--- src/rtl/flux_stim_pkg.sv ---
// flux_stim_pkg: shared definitions for the synthetic flux-transition generator.
//   - stim_state_t : FSM state encoding (also exported on state_out)
//   - LFSR_MASK    : Galois feedback mask of the jitter LFSR
//   - JITTER_MAX   : largest jitter width honoured (wider requests saturate)
//   - FREQ_MIN/MAX : legal range of the latched NCO increment
package flux_stim_pkg;

  typedef enum logic [1:0] {
    ST_IDLE     = 2'd0,
    ST_PREAMBLE = 2'd1,
    ST_DATA     = 2'd2,
    ST_DRAIN    = 2'd3
  } stim_state_t;

  localparam logic [15:0] LFSR_MASK  = 16'hB400;
  localparam int unsigned JITTER_MAX = 4;
  localparam logic [31:0] FREQ_MIN   = 32'h0000_0001;
  localparam logic [31:0] FREQ_MAX   = 32'h7FFF_FFFF;

  // Keeps the increment non-zero and below half scale, so every cell has
  // exactly one accumulator midpoint crossing and one carry.
  function automatic logic [31:0] clamp_freq(input logic [31:0] f);
    if (f < FREQ_MIN) return FREQ_MIN;
    if (f > FREQ_MAX) return FREQ_MAX;
    return f;
  endfunction

  // Low-bit mask selecting k = min(sel, JITTER_MAX) LFSR bits.
  function automatic logic [3:0] jitter_mask(input logic [2:0] sel);
    if (32'(sel) >= JITTER_MAX) return 4'hF;
    return (4'h1 << sel) - 4'h1;
  endfunction

endpackage

--- src/rtl/stim_lfsr16.sv ---
// stim_lfsr16: 16-bit Galois LFSR used as the jitter source.
//   clk   : system clock
//   reset : synchronous active-high, loads SEED
//   load  : reload SEED (start of a new stimulus run)
//   step  : advance one position
//   value : current LFSR contents
module stim_lfsr16
  import flux_stim_pkg::*;
#(
  parameter logic [15:0] SEED = 16'hACE1
) (
  input  logic        clk,
  input  logic        reset,
  input  logic        load,
  input  logic        step,
  output logic [15:0] value
);

  always_ff @(posedge clk) begin
    if (reset || load) begin
      value <= SEED;
    end else if (step) begin
      value <= {1'b0, value[15:1]} ^ (value[0] ? LFSR_MASK : '0);
    end
  end

endmodule

--- src/rtl/flux_stim_gen.sv ---
// flux_stim_gen: synthetic MFM-style flux pulse generator for DPLL tests.
// A 32-bit NCO defines the bit cell (cell ends on accumulator carry); a pulse
// is triggered at the cell midpoint (acc[31] rising) for 1-cells, delayed by
// an LFSR-derived jitter of 0..2^k-1 clocks, and held high PULSE_W clocks.
// A preamble of alternating 1/0 cells precedes the repeated 16-bit pattern.
// Ports:
//   clk, reset      : clock, synchronous active-high reset
//   start, abort    : run request (IDLE only) / forced return to IDLE
//   freq_word       : NCO increment (clamped to 1..2^31-1 when latched)
//   pattern         : data pattern, MSB first, repeated
//   cell_count      : data cells after preamble, 0 = until abort
//   jitter_sel      : jitter width k (values above 4 act as 4)
//   flux_out        : flux pulse
//   cell_strobe     : one-cycle pulse per completed cell
//   busy, done      : run active / normal completion pulse
//   overrun         : sticky, a trigger was dropped
//   cells_sent, pulses_sent : saturating run counters
//   state_out       : FSM state
module flux_stim_gen
  import flux_stim_pkg::*;
#(
  parameter int unsigned PULSE_W        = 4,
  parameter int unsigned PREAMBLE_CELLS = 64,
  parameter logic [15:0] LFSR_SEED      = 16'hACE1
) (
  input  logic        clk,
  input  logic        reset,
  input  logic        start,
  input  logic        abort,
  input  logic [31:0] freq_word,
  input  logic [15:0] pattern,
  input  logic [15:0] cell_count,
  input  logic [2:0]  jitter_sel,
  output logic        flux_out,
  output logic        cell_strobe,
  output logic        busy,
  output logic        done,
  output logic        overrun,
  output logic [31:0] cells_sent,
  output logic [31:0] pulses_sent,
  output logic [1:0]  state_out
);

  localparam logic [3:0]  PW_LOAD  = 4'(PULSE_W - 1);
  localparam logic [15:0] PRE_LAST = 16'(PREAMBLE_CELLS - 1);

  stim_state_t state, state_nxt;

  logic [31:0] acc;
  logic [31:0] freq_l;
  logic        acc31_q;
  logic [15:0] pattern_l;
  logic [15:0] ccount_l;
  logic [2:0]  jsel_l;
  logic [15:0] pre_idx;
  logic [15:0] data_idx;
  logic        dly_active;
  logic [3:0]  dly_cnt;
  logic [3:0]  pw_cnt;
  logic [15:0] lfsr_val;
  logic        unused_lfsr_hi;

  logic        running;
  logic [32:0] sum;
  logic        carry;
  logic        cur_bit;
  logic        trig;
  logic        engine_busy;
  logic        accept;
  logic        drop;
  logic [3:0]  jit_delay;
  logic        pulse_rise;
  logic        start_acc;
  logic        abort_hit;
  logic        pre_last;
  logic        data_last;
  logic        done_nxt;

  stim_lfsr16 #(.SEED(LFSR_SEED)) u_lfsr (
    .clk   (clk),
    .reset (reset),
    .load  (start_acc),
    .step  (accept),
    .value (lfsr_val)
  );

  assign unused_lfsr_hi = ^lfsr_val[15:4];

  always_comb begin
    running     = (state == ST_PREAMBLE) || (state == ST_DATA);
    sum         = {1'b0, acc} + {1'b0, freq_l};
    carry       = running && sum[32];
    cur_bit     = (state == ST_PREAMBLE) ? ~pre_idx[0] : pattern_l[4'd15 - data_idx[3:0]];
    // Midpoint detected one cycle after acc[31] becomes set.
    trig        = running && acc[31] && !acc31_q && cur_bit;
    engine_busy = dly_active || flux_out;
    accept      = trig && !engine_busy;
    drop        = trig && engine_busy;
    jit_delay   = lfsr_val[3:0] & jitter_mask(jsel_l);
    pulse_rise  = (dly_active && (dly_cnt == 4'd1)) || (accept && (jit_delay == 4'd0));
    start_acc   = (state == ST_IDLE) && start && !abort;
    abort_hit   = (state != ST_IDLE) && abort;
    pre_last    = (pre_idx == PRE_LAST);
    data_last   = (ccount_l != 16'd0) && (data_idx == ccount_l - 16'd1);
  end

  always_comb begin
    state_nxt = state;
    done_nxt  = 1'b0;
    case (state)
      ST_IDLE:     if (start_acc) state_nxt = ST_PREAMBLE;
      ST_PREAMBLE: if (abort) state_nxt = ST_IDLE;
                   else if (carry && pre_last) state_nxt = ST_DATA;
      ST_DATA:     if (abort) state_nxt = ST_IDLE;
                   else if (carry && data_last) state_nxt = ST_DRAIN;
      ST_DRAIN:    if (abort) state_nxt = ST_IDLE;
                   else if (!engine_busy) begin
                     state_nxt = ST_IDLE;
                     done_nxt  = 1'b1;
                   end
      default:     state_nxt = ST_IDLE;
    endcase
  end

  always_ff @(posedge clk) begin
    if (reset) state <= ST_IDLE;
    else       state <= state_nxt;
  end

  always_ff @(posedge clk) begin
    if (reset) begin
      acc         <= '0;
      acc31_q     <= 1'b0;
      freq_l      <= '0;
      pattern_l   <= '0;
      ccount_l    <= '0;
      jsel_l      <= '0;
      pre_idx     <= '0;
      data_idx    <= '0;
      dly_active  <= 1'b0;
      dly_cnt     <= '0;
      pw_cnt      <= '0;
      flux_out    <= 1'b0;
      cell_strobe <= 1'b0;
      done        <= 1'b0;
      overrun     <= 1'b0;
      cells_sent  <= '0;
      pulses_sent <= '0;
    end else begin
      cell_strobe <= 1'b0;
      done        <= done_nxt;
      if (start_acc) begin
        freq_l      <= clamp_freq(freq_word);
        pattern_l   <= pattern;
        ccount_l    <= cell_count;
        jsel_l      <= jitter_sel;
        acc         <= '0;
        acc31_q     <= 1'b0;
        pre_idx     <= '0;
        data_idx    <= '0;
        dly_active  <= 1'b0;
        dly_cnt     <= '0;
        pw_cnt      <= '0;
        flux_out    <= 1'b0;
        overrun     <= 1'b0;
        cells_sent  <= '0;
        pulses_sent <= '0;
      end else if (abort_hit) begin
        flux_out   <= 1'b0;
        dly_active <= 1'b0;
        pw_cnt     <= '0;
      end else begin
        if (running) begin
          acc     <= sum[31:0];
          acc31_q <= acc[31];
          if (carry) begin
            cell_strobe <= 1'b1;
            if (cells_sent != '1) cells_sent <= cells_sent + 32'd1;
            if (state == ST_PREAMBLE) pre_idx  <= pre_idx + 16'd1;
            else                      data_idx <= data_idx + 16'd1;
          end
        end
        // accept only fires with the engine idle, so it never collides with
        // the countdown/width branches below.
        if (pulse_rise) begin
          flux_out   <= 1'b1;
          pw_cnt     <= PW_LOAD;
          dly_active <= 1'b0;
          if (pulses_sent != '1) pulses_sent <= pulses_sent + 32'd1;
        end else if (flux_out) begin
          if (pw_cnt == 4'd0) flux_out <= 1'b0;
          else                pw_cnt   <= pw_cnt - 4'd1;
        end else if (dly_active) begin
          dly_cnt <= dly_cnt - 4'd1;
        end
        if (accept && (jit_delay != 4'd0)) begin
          dly_active <= 1'b1;
          dly_cnt    <= jit_delay;
        end
        if (drop) overrun <= 1'b1;
      end
    end
  end

  assign busy      = (state != ST_IDLE);
  assign state_out = state;

endmodule

--- config.mk ---
export PLATFORM = asap7
export DESIGN_NAME = flux_stim_gen
export DESIGN_NICKNAME = d
export VERILOG_FILES = /design/src/rtl/flux_stim_pkg.sv /design/src/rtl/stim_lfsr16.sv /design/src/rtl/flux_stim_gen.sv
export SDC_FILE = /design/constraint.sdc
export NUM_CORES = 1
export LEC_CHECK = 0
export ABC_AREA = 1
export BUFFER_PORTS_ARGS = -buffer_cell BUFx2_ASAP7_75t_R
export CAP_MARGIN = 20
export CORE_MARGIN = 1
export CORE_UTILIZATION = 55
export CORNER = BC
export DETAILED_ROUTE_END_ITERATION = 7
export GPL_TIMING_DRIVEN = 0
export PLACE_DENSITY = 0.86
export SLEW_MARGIN = 10
export SYNTH_ARGS = -nofsm -noshare
export SYNTH_HDL_FRONTEND = slang
export SYNTH_HIERARCHICAL = 1
export SYNTH_MINIMUM_KEEP_SIZE = 0
export SYNTH_SLANG_ARGS = --single-unit
--- constraint.sdc ---
# times in ps, capacitances in fF
create_clock -name clk -period 472 [get_ports clk]
set_input_delay 0 -clock clk [delete_from_list [all_inputs] [get_ports clk]]
set_output_delay 0 -clock clk [all_outputs]
set_load 5 [all_outputs]
==> flow_summary_export.csv, run 1 <==
group,metric,value,unit
status,status,"finished, final reports clean",
timing,hold_violations,0,
timing,fmax,3000,MHz
clock_tree,cts_buffers,26,
timing,tightest_slew,78.3,ps
timing,hold_ws,3.11,ps
layout,syn_to_final_growth,21.4,%
pwr,p_leak,0.166,µW
die,die_y,21.5,µm
min_path,hold_class,"in -> reg",
layout,drive_gt1_share,42.9,%
placement,io_buffers,140,
die,die_x,21.5,µm
clock_tree,clk_root_buffer_cell,"BUFx4",
placement,dp_hpwl,3310,µm
clock_tree,h-tree-depth,1,
timing,slew_violations,0,
clock_tree,cts_tree,"built",
global_route,grt-ovfl-total,0,
clock_tree,post_cts_resized,0,
route,drt-total-wl,5030,µm
timing,period_minus_slack,333,ps
global_route,grt_max_degree,13,
flow_run,maxCapViolCount,0,
clock_tree,clk_latency,76,ps
critical_path,start_kind,"register",
timing,fin_tns_setup,0,ps
route,drtPass1Iterations,4,
route,drc_errors,0,
die,io-pin-count,142,
synthesis,postSynthAreaPerCell,0.122,µm²
timing,rsz0062_at_grt,"no",
layout,antennaDiodeCount,0,
clock_tree,clk_pin_slew_worst_paths,13,ps
global_route,grt_pass1_vias,16300,
route,ant_nets,0,
critical_path,path_delay_family,"buffers and inverters",
timing,setup_viol,0,
layout,finalNetCount,2279,
die,fp.dieArea,461,µm²
route,dr.first_iter.drc_count,380,
route,avgViaCountPerCell,7.32,
critical_path,cp_num_buf_inv,8,
global_route,gr-usage-all-layers,12.9,%
timing,skew,7.93,ps
critical_path,crit_fanout,10,
clock_tree,cts.sinks,226,
synthesis,ys_warn_count,33,
pwr,ir_drop,3.31,mV
critical_path,worstPathArrival,397,ps
critical_path,worstPathCellList,"INVx2, NOR2x1, INVx1, AND2x2, INVx1, AND3x1, OA21x2, INVx1, AOI21x1, NAND2x1, INVx2, AOI21x1, BUFx6f, NOR2x2, BUFx6f, BUFx4f, OA21x2",
pwr,p_total,2310,µW
synthesis,syn-num-nets,1782,
critical_path,end_kind,"register",
timing,fin_ws,139,ps
critical_path,critPathKind,"reg -> reg",
critical_path,cp.required,536,ps
pwr,power_density,9120,nW/µm²
critical_path,cp_common_cell,"INVx1",
die,start_util,56.1,%
die,core,372,µm²
placement,place_area,223,µm²
die,rows,71,
layout,design_area,253,µm²
clock_tree,clock_path_buffers,3,
route,wire_per_inst,2.13,µm
critical_path,critical-path-max-stage-delay,50,ps
placement,pre_cts_ws,148,ps
route,vias,17300,
timing,maxSlewHeadroom,75.5,%
synthesis,syn_area,208,µm²
critical_path,crit_slowest_cell,"DFFHQNx1",
synthesis,syn_inst,1710,
global_route,grt_pass1_wl,7830,µm
timing,timing.final.crit_share,70.6,%
layout,fill_cells,1659,
placement,gp_congestion,0.627,
==> metrics by stage <==
step | util, % | instances
floorplan | - | 1710
global placement | 59.9 | 1992
detailed placement | 59.9 | 1992
CTS | 68.0 | 2362
global route | 68.0 | 2364
finish | 68.0 | 2364
==> worst register-to-register path, stage delays in order (launching register included) <==
cell and delay [ps]:
DFFHQNx1 50, INVx2 19, NOR2x1 12, INVx1 16
AND2x2 25, INVx1 8, AND3x1 18, OA21x2 16
INVx1 8, AOI21x1 15, NAND2x1 14, INVx2 17
AOI21x1 11, BUFx6f 19, NOR2x2 15, BUFx6f 20
BUFx4f 19, OA21x2 20
==> sequential cells by signal, indices dropped and copies added, names as in the netlist, 3 cells and up <==
| signal | flops |
|---|---|
| pw_cnt | 4 |
| u_lfsr/value | 16 |
| jsel_l | 3 |
| pattern_l | 16 |
| freq_l | 31 |
| acc | 32 |
| data_idx | 16 |
| ccount_l | 16 |
| dly_cnt | 4 |
| cells_sent | 32 |
| pulses_sent | 32 |
| pre_idx | 16 |
==> area by class of cell <==
| cell class | count | area, µm² | area share (%) |
|---|---|---|---|
| Sequential cell | 226 | 65.9 | 26.1 |
| Tap cell | 142 | 4.14 | 1.64 |
| Clock inverter | 1 | 0.0729 | 0.0288 |
| Inverter | 265 | 11.7 | 4.64 |
| Buffer | 77 | 6.58 | 2.60 |
| Timing Repair Buffer | 469 | 34.2 | 13.5 |
| Multi-Input combinational cell | 1142 | 124 | 49.1 |
| Clock buffer | 42 | 6.09 | 2.41 |
==> layout by cell type (no fill, tap or decap), drive strengths merged <==
master	instances
AOI211	18
OA211	51
XOR2	87
OR4	16
NOR2	166
NOR3	13
FA	1
OAI21	60
NAND2	145
AO32	3
AND5	4
AO221	2
NAND3	15
INV	266
BUF	588
DFFHQN	226
OR5	40
XNOR2	27
AND2	70
AND3	52
AOI21	144
AO21	105
AOI22	1
OA21	100
OR3	1
OA22	1
AND4	14
MAJ	5
AOI221	1
==> final timing paths <==
| kind | startpoint | end | slack [ps] | cells past startpoint |
|---|---|---|---|---|
| setup / recovery | state_out[1]$_SDFFE_PP0P_ | pulses_sent[10]$_SDFFE_PP0P_ | 139 | 17 |
| hold / removal | start | jsel_l[2]$_SDFFE_PP0P_ | 3 | 6 |
| setup reg to reg | state_out[1]$_SDFFE_PP0P_ | pulses_sent[10]$_SDFFE_PP0P_ | 139 | 17 |
| hold reg to reg | pw_cnt[3]$_SDFFE_PP0P_ | pw_cnt[3]$_SDFFE_PP0P_ | 34 | 1 |
==> timing repair <==
item / 4_1_cts / 5_1_grt
setup buffers: 0 / 0
hold buffers: 327 / 2
endpoints found under the hold margin: 118 / 2
endpoints found under the setup margin: 0 / 0
==> power breakdown <==
| group | switching (µW) | total, µW | internal, µW |
|---|---|---|---|
| combinational | 448 | 832 | 384 |
| sequential | 62.1 | 889 | 827 |
| clock | 267 | 586 | 319 |
| total | 777 | 2310 | 1530 |
==> metal layers <==
metal / part of all wire [%] / up-vias / wire (µm) / global-route usage [%]
M3: 52 / 1201 / 2620 / 28.9
M7: 0.28 / - / 14 / 0.270
M2: 33 / 9151 / 1650 / 26.3
M4: 9.2 / 286 / 462 / 2.46
M6: 0.020 / 8 / 1 / 0.0137
M1: - / 6640 / - / -
M5: 5.5 / 8 / 277 / 4.49
No activity file was read; power rests on OpenSTA's default activity.
==> inputs of run 2 (changes only) <==
==> constraint.sdc (replaced) <==
# times in ps, capacitances in fF
create_clock -name clk -period 330 [get_ports clk]
set_input_delay 0 -clock clk [delete_from_list [all_inputs] [get_ports clk]]
set_output_delay 0 -clock clk [all_outputs]
set_load 5 [all_outputs]
==> flow_summary_export.csv, run 2 (synthesis gave the netlist of run 1 again) <==
group,metric,value,unit
status,status,"finished, final reports clean",
critical_path,worstPathArrival,382,ps
pwr,sw_frac_of_total,33.6,%
die,die_y,21.5,µm
timing,maxSlewHeadroom,76.4,%
critical_path,cp.required,393,ps
placement,gp_congestion,0.627,
layout,register_area,65.9,µm²
global_route,gr-usage-all-layers,12.9,%
die,fp.dieArea,461,µm²
layout,antennaDiodeCount,0,
min_path,hold_class,"in -> reg",
placement,place_area,223,µm²
clock_tree,clk_latency,77,ps
route,drtPass1Iterations,4,
timing,timing.final.crit_share,96.5,%
route,drc_errors,0,
min_path,hold_path_depth,6,
route,ant_nets,0,
critical_path,cp_common_cell,"INVx1",
critical_path,end_kind,"register",
critical_path,start_kind,"register",
layout,multi_input_area,124,µm²
critical_path,r2r_cells,17,
clock_tree,cts.sinks,226,
timing,fin_tns_setup,0,ps
timing,skew,8.18,ps
placement,post-place-cells,1992,
critical_path,reg2reg_setup_slack,12,ps
critical_path,critical-path-max-stage-delay,49,ps
pwr,power_density,13000,nW/µm²
pwr,comb_power_share,36.3,%
clock_tree,clk_pin_slew_worst_paths,13,ps
global_route,grt_pass1_wl,7830,µm
die,die_x,21.5,µm
route,dr.first_iter.drc_count,316,
global_route,grt_pass1_vias,16300,
timing,hold_ws,4.12,ps
layout,final_cell_mix,"537 x BUFx2, 258 x INVx1, 225 x DFFHQNx1",
clock_tree,cts_tree,"built",
global_route,grt_max_degree,13,
layout,largestRegisters,"acc: 32 flops, cells_sent: 32 flops, pulses_sent: 32 flops",
critical_path,worstPathCellList,"INVx2, NOR2x1, INVx1, AND2x2, INVx1, AND3x1, OA21x2, INVx1, AOI21x1, NAND2x1, INVx2, AOI21x1, BUFx6f, NOR2x2, BUFx6f, BUFx4f, OA21x2",
placement,io_buffers,140,
pwr,pwr-share-clk,25.3,%
die,io-pin-count,142,
timing,rsz0062_at_grt,"no",
clock_tree,h-tree-depth,1,
route,vias,17300,
global_route,grt-ovfl-total,0,
die,core,372,µm²
timing,slew_violations,0,
clock_tree,cts_buffers,26,
timing,setup_viol,0,
layout,final_cells,2369,
pwr,p_total,3310,µW
timing,tightest_slew,75.7,ps
pwr,p_sw,1110,µW
pwr,ir_drop,4.73,mV
placement,dp_hpwl,3310,µm
clock_tree,clk_root_buffer_cell,"BUFx4",
pwr,seqPwrFrac,38.5,%
route,avgViaCountPerCell,7.30,
layout,finalNetCount,2284,
timing,hold_violations,0,
die,rows,71,
die,start_util,56.1,%
critical_path,r2r_start,"state_out[1]$_SDFFE_PP0P_",
pwr,p_int,2190,µW
timing,fmax,3140,MHz
layout,fill_cells,1653,
layout,design_area,253,µm²
pwr,p_leak,0.167,µW
route,drt-total-wl,5030,µm
critical_path,crit_slowest_cell,"DFFHQNx2",
clock_tree,clock_path_buffers,3,
critical_path,worstReg2RegEnd,"pulses_sent[10]$_SDFFE_PP0P_",
min_path,hold_end,"jsel_l[2]$_SDFFE_PP0P_",
critical_path,critPathKind,"reg -> reg",
layout,drive_gt1_share,43.1,%
layout,final_common_cell,"BUFx2",
min_path,hold_path_startpoint,"start",
timing,period_minus_slack,318,ps
layout,syn_to_final_growth,21.6,%
critical_path,crit_fanout,10,
route,wire_per_inst,2.12,µm
flow_run,maxCapViolCount,0,
==> run 2: how the worst max path moves through the flow <==
| stage | startpoint | cells after the start | end |
|---|---|---|---|
| floorplan | state_out[1]$_SDFFE_PP0P_ | 17 | pulses_sent[19]$_SDFFE_PP0P_ |
| global placement | state_out[1]$_SDFFE_PP0P_ | 17 | pulses_sent[9]$_SDFFE_PP0P_ |
| detailed placement | state_out[1]$_SDFFE_PP0P_ | 17 | pulses_sent[10]$_SDFFE_PP0P_ |
| CTS | state_out[1]$_SDFFE_PP0P_ | 17 | pulses_sent[10]$_SDFFE_PP0P_ |
| global route | state_out[1]$_SDFFE_PP0P_ | 17 | pulses_sent[9]$_SDFFE_PP0P_ |
| finish | state_out[1]$_SDFFE_PP0P_ | 17 | pulses_sent[10]$_SDFFE_PP0P_ |
==> run 2: through the flow <==
stage	setup WS (ps)	util (%)
CTS	6.57	68.0
detailed placement	6.29	59.9
global placement	9.53	59.9
finish	11.5	68.2
floorplan	31.7	-
global route	4.46	68.2
==> run 2: what timing repair did <==
action	in CTS	in global routing
hold buffers	327	2
endpoints found under the setup margin	0	36
gates resized for setup	0	3
hold endpoints to repair	118	2
setup buffers	0	5
==> run 2: critical path, delay by kind of cell (launching register included) <==
kind	cells	cell delay, ps
AOI/OAI and AO/OA	4	58
buffers and inverters	8	113
DFF	1	49
and+or+nand+nor	5	79
==> run 2: metal layers <==
metal,track usage (%),part of all wire [%],routed length (µm),vias to the layer above
M1,-,-,-,6651
M2,26.3,33,1650,9141
M6,0.0137,0.020,1,11
M3,28.9,52,2620,1208
M4,2.46,9.3,467,275
M5,4.49,5.4,269,11
M7,0.270,0.40,20,-
==> run 2: final cells by class <==
type | instances | area share, %
multi-input combinational | 1142 | 49.0
sequential | 226 | 26.0
timing repair buffer | 474 | 13.7
inverter | 265 | 4.63
buffer | 77 | 2.61
clock buffer | 42 | 2.41
tap | 142 | 1.63
clock inverter | 1 | 0.0288
==> run 2: power groups by stage <==
| stage | Combinational (µW) | Sequential (µW) | Clock [µW] |
|---|---|---|---|
| after detailed placement | 1040 | 1300 | 0 |
| after global placement | 1020 | 1300 | 0 |
| after global routing | 1230 | 1280 | 872 |
| after CTS | 1150 | 1270 | 834 |
| final | 1200 | 1270 | 836 |
| after floorplan | 921 | 1290 | 0 |
==> inputs of run 3 (changes only) <==
--- a/config.mk
+++ b/config.mk
@@ -8,6 +8,7 @@
 export ABC_AREA = 1
 export BUFFER_PORTS_ARGS = -buffer_cell BUFx2_ASAP7_75t_R
 export CAP_MARGIN = 20
+export CORE_ASPECT_RATIO = 0.75
 export CORE_MARGIN = 1
 export CORE_UTILIZATION = 55
 export CORNER = BC
==> flow_summary_export.csv, run 3 (synthesis gave the netlist of run 1 again) <==
group,metric,value,unit
status,status,"finished, final reports clean",
pwr,p_leak,0.163,µW
timing,skew,6.61,ps
timing,tightest_slew,87.4,ps
critical_path,worstPathCellList,"INVx2, NOR2x1, INVx1, AND2x2, INVx1, AND3x1, OA21x2, INVx1, AOI21x1, NAND2x1, INVx2, AOI21x1, BUFx6f, NOR2x2, BUFx6f, BUFx4f, OA21x2",
critical_path,path_depth,17,
critical_path,crit_fanout,10,
timing,period_minus_slack,321,ps
critical_path,critical-path-max-stage-delay,49,ps
critical_path,cp-startpoint,"state_out[1]$_SDFFE_PP0P_",
die,fp.dieArea,461,µm²
placement,gp_congestion,0.582,
route,wire_per_inst,2.10,µm
route,m2_length,1730,µm
placement,dp_hpwl,3320,µm
critical_path,cp.required,384,ps
critical_path,worstPathArrival,375,ps
critical_path,path_delay_family,"buffers and inverters",
timing,hold_ws,4.33,ps
global_route,grt_max_degree,26,
layout,final_common_cell,"BUFx2",
layout,largestRegisters,"acc: 32 flops, cells_sent: 32 flops, pulses_sent: 32 flops",
die,start_util,55.5,%
layout,antennaDiodeCount,0,
die,die_y,18.9,µm
route,drc_errors,0,
pwr,power_density,13300,nW/µm²
critical_path,worstReg2RegEnd,"pulses_sent[9]$_SDFFE_PP0P_",
clock_tree,clk_root_buffer_cell,"BUFx8",
clock_tree,clk_latency,64,ps
critical_path,r2r_start,"state_out[1]$_SDFFE_PP0P_",
die,io-pin-count,142,
die,rows,62,
critical_path,reg2reg_setup_slack,9,ps
clock_tree,cts_tree,"built",
timing,rsz0062_at_grt,"no",
critical_path,critPathKind,"reg -> reg",
global_route,grt_pass1_wl,7490,µm
clock_tree,h-tree-depth,1,
timing,fin_tns_setup,0,ps
layout,finalNetCount,2197,
clock_tree,clk_pin_slew_worst_paths,15,ps
die,core,375,µm²
critical_path,start_kind,"register",
critical_path,crit_slowest_cell,"DFFHQNx1",
layout,syn_to_final_growth,18.6,%
pwr,ir_drop,9.33,mV
clock_tree,cts.sinks,226,
critical_path,cp_common_cell,"INVx1",
layout,final_cell_mix,"456 x BUFx2, 258 x INVx1, 226 x DFFHQNx1",
critical_path,critPathCapture,"pulses_sent[9]$_SDFFE_PP0P_",
route,vias,16700,
clock_tree,cts_buffers,14,
route,wl_m4,489,µm
route,avgViaCountPerCell,7.39,
min_path,hold_class,"in -> reg",
critical_path,r2r_cells,17,
timing,timing.final.crit_share,97.2,%
min_path,hold_path_startpoint,"freq_word[7]",
timing,hold_violations,0,
placement,io_buffers,140,
timing,setup_viol,0,
timing,fmax,3120,MHz
route,wl_m3,2310,µm
route,ant_nets,0,
flow_run,maxCapViolCount,0,
critical_path,cp_num_buf_inv,8,
global_route,gr-usage-all-layers,12.2,%
route,dr.first_iter.drc_count,422,
global_route,grt-ovfl-total,0,
die,die_x,24.5,µm
timing,maxSlewHeadroom,72.7,%
clock_tree,clock_path_buffers,3,
global_route,grt_pass1_vias,15500,
route,drt-total-wl,4740,µm
layout,drive_gt1_share,40.6,%
route,drtPass1Iterations,4,
critical_path,end_kind,"register",
timing,slew_violations,0,
run 3: changes by cell type in the layout (fill, tap and decap cells not counted), sizes merged:
cell,before,now
CKINVDC,0,1
INV,266,269
BUF,593,495
run 3: metrics by stage:
step                      power [µW]  instance area (µm²)  setup slack [ps]  cells  util (%)
after CTS                       3260                  247              5.78   2254      65.8
after global routing            3360                  247              1.05   2257      65.9
after detailed placement        2340                  222              6.01   1974      59.2
after global placement          2330                  222              9.14   1974      59.2
after floorplan                 2210                  208              31.7   1710         -
final                           3280                  247              9.21   2257      65.9
run 3: how the worst min path moves through the flow:
stage / endpoint / slack [ps] / depth (start not counted)
floorplan: state_out[1]$_SDFFE_PP0P_ / -5 / 1
detailed placement: ccount_l[12]$_SDFFE_PP0P_ / 17 / 2
CTS: freq_l[0]$_SDFFE_PP0P_ / 0.06 / 6
global route: freq_l[22]$_SDFFE_PP0P_ / 0.6 / 5
finish: freq_l[0]$_SDFFE_PP0P_ / 4 / 6
global placement: pattern_l[13]$_SDFFE_PP0P_ / 17 / 2
run 3: cell type report:
| class | count | area, µm² |
|---|---|---|
| repair buffers | 399 | 29.1 |
| fillers | 1688 | 128 |
| clock buffers | 19 | 5.23 |
| inverters | 265 | 11.7 |
| clock inverters | 5 | 0.744 |
| flip-flops and latches | 226 | 65.9 |
| plain buffers | 77 | 6.58 |
| multi-input cells | 1142 | 124 |
| well taps | 124 | 3.62 |
run 3: power breakdown:
part           leakage (µW)  internal (µW)  switching (µW)
sequential           0.0368           1180            86.3
clock               0.00561            456             397
combinational         0.121            531             633
total                 0.163           2170            1120
run 3: timing repair:
item	in CTS	in global routing
resized for setup	0	1
hold buffers	256	0
setup buffers	0	3
setup endpoints to repair	0	20
hold endpoints to repair	88	0
run 3: per-layer routing:
| layer | up-vias | global-route usage (%) | share of wire, % |
|---|---|---|---|
| M3 | 1160 | 24.6 | 49 |
| M2 | 8862 | 29.1 | 37 |
| M7 | - | 0 | 0.084 |
| M1 | 6469 | - | - |
| M5 | 5 | 3.37 | 4.2 |
| M6 | 3 | 0 | 0.021 |
| M4 | 174 | 2.41 | 10 |
run 3: worst reg2reg max path: stages (launching register included):
cell	delay (ps)
DFFHQNx1	49
INVx2	18
NOR2x1	10
INVx1	15
AND2x2	24
INVx1	7
AND3x1	17
OA21x2	17
INVx1	7
AOI21x1	13
NAND2x1	13
INVx2	16
AOI21x1	12
BUFx6f	19
NOR2x2	16
BUFx6f	19
BUFx4f	20
OA21x2	21
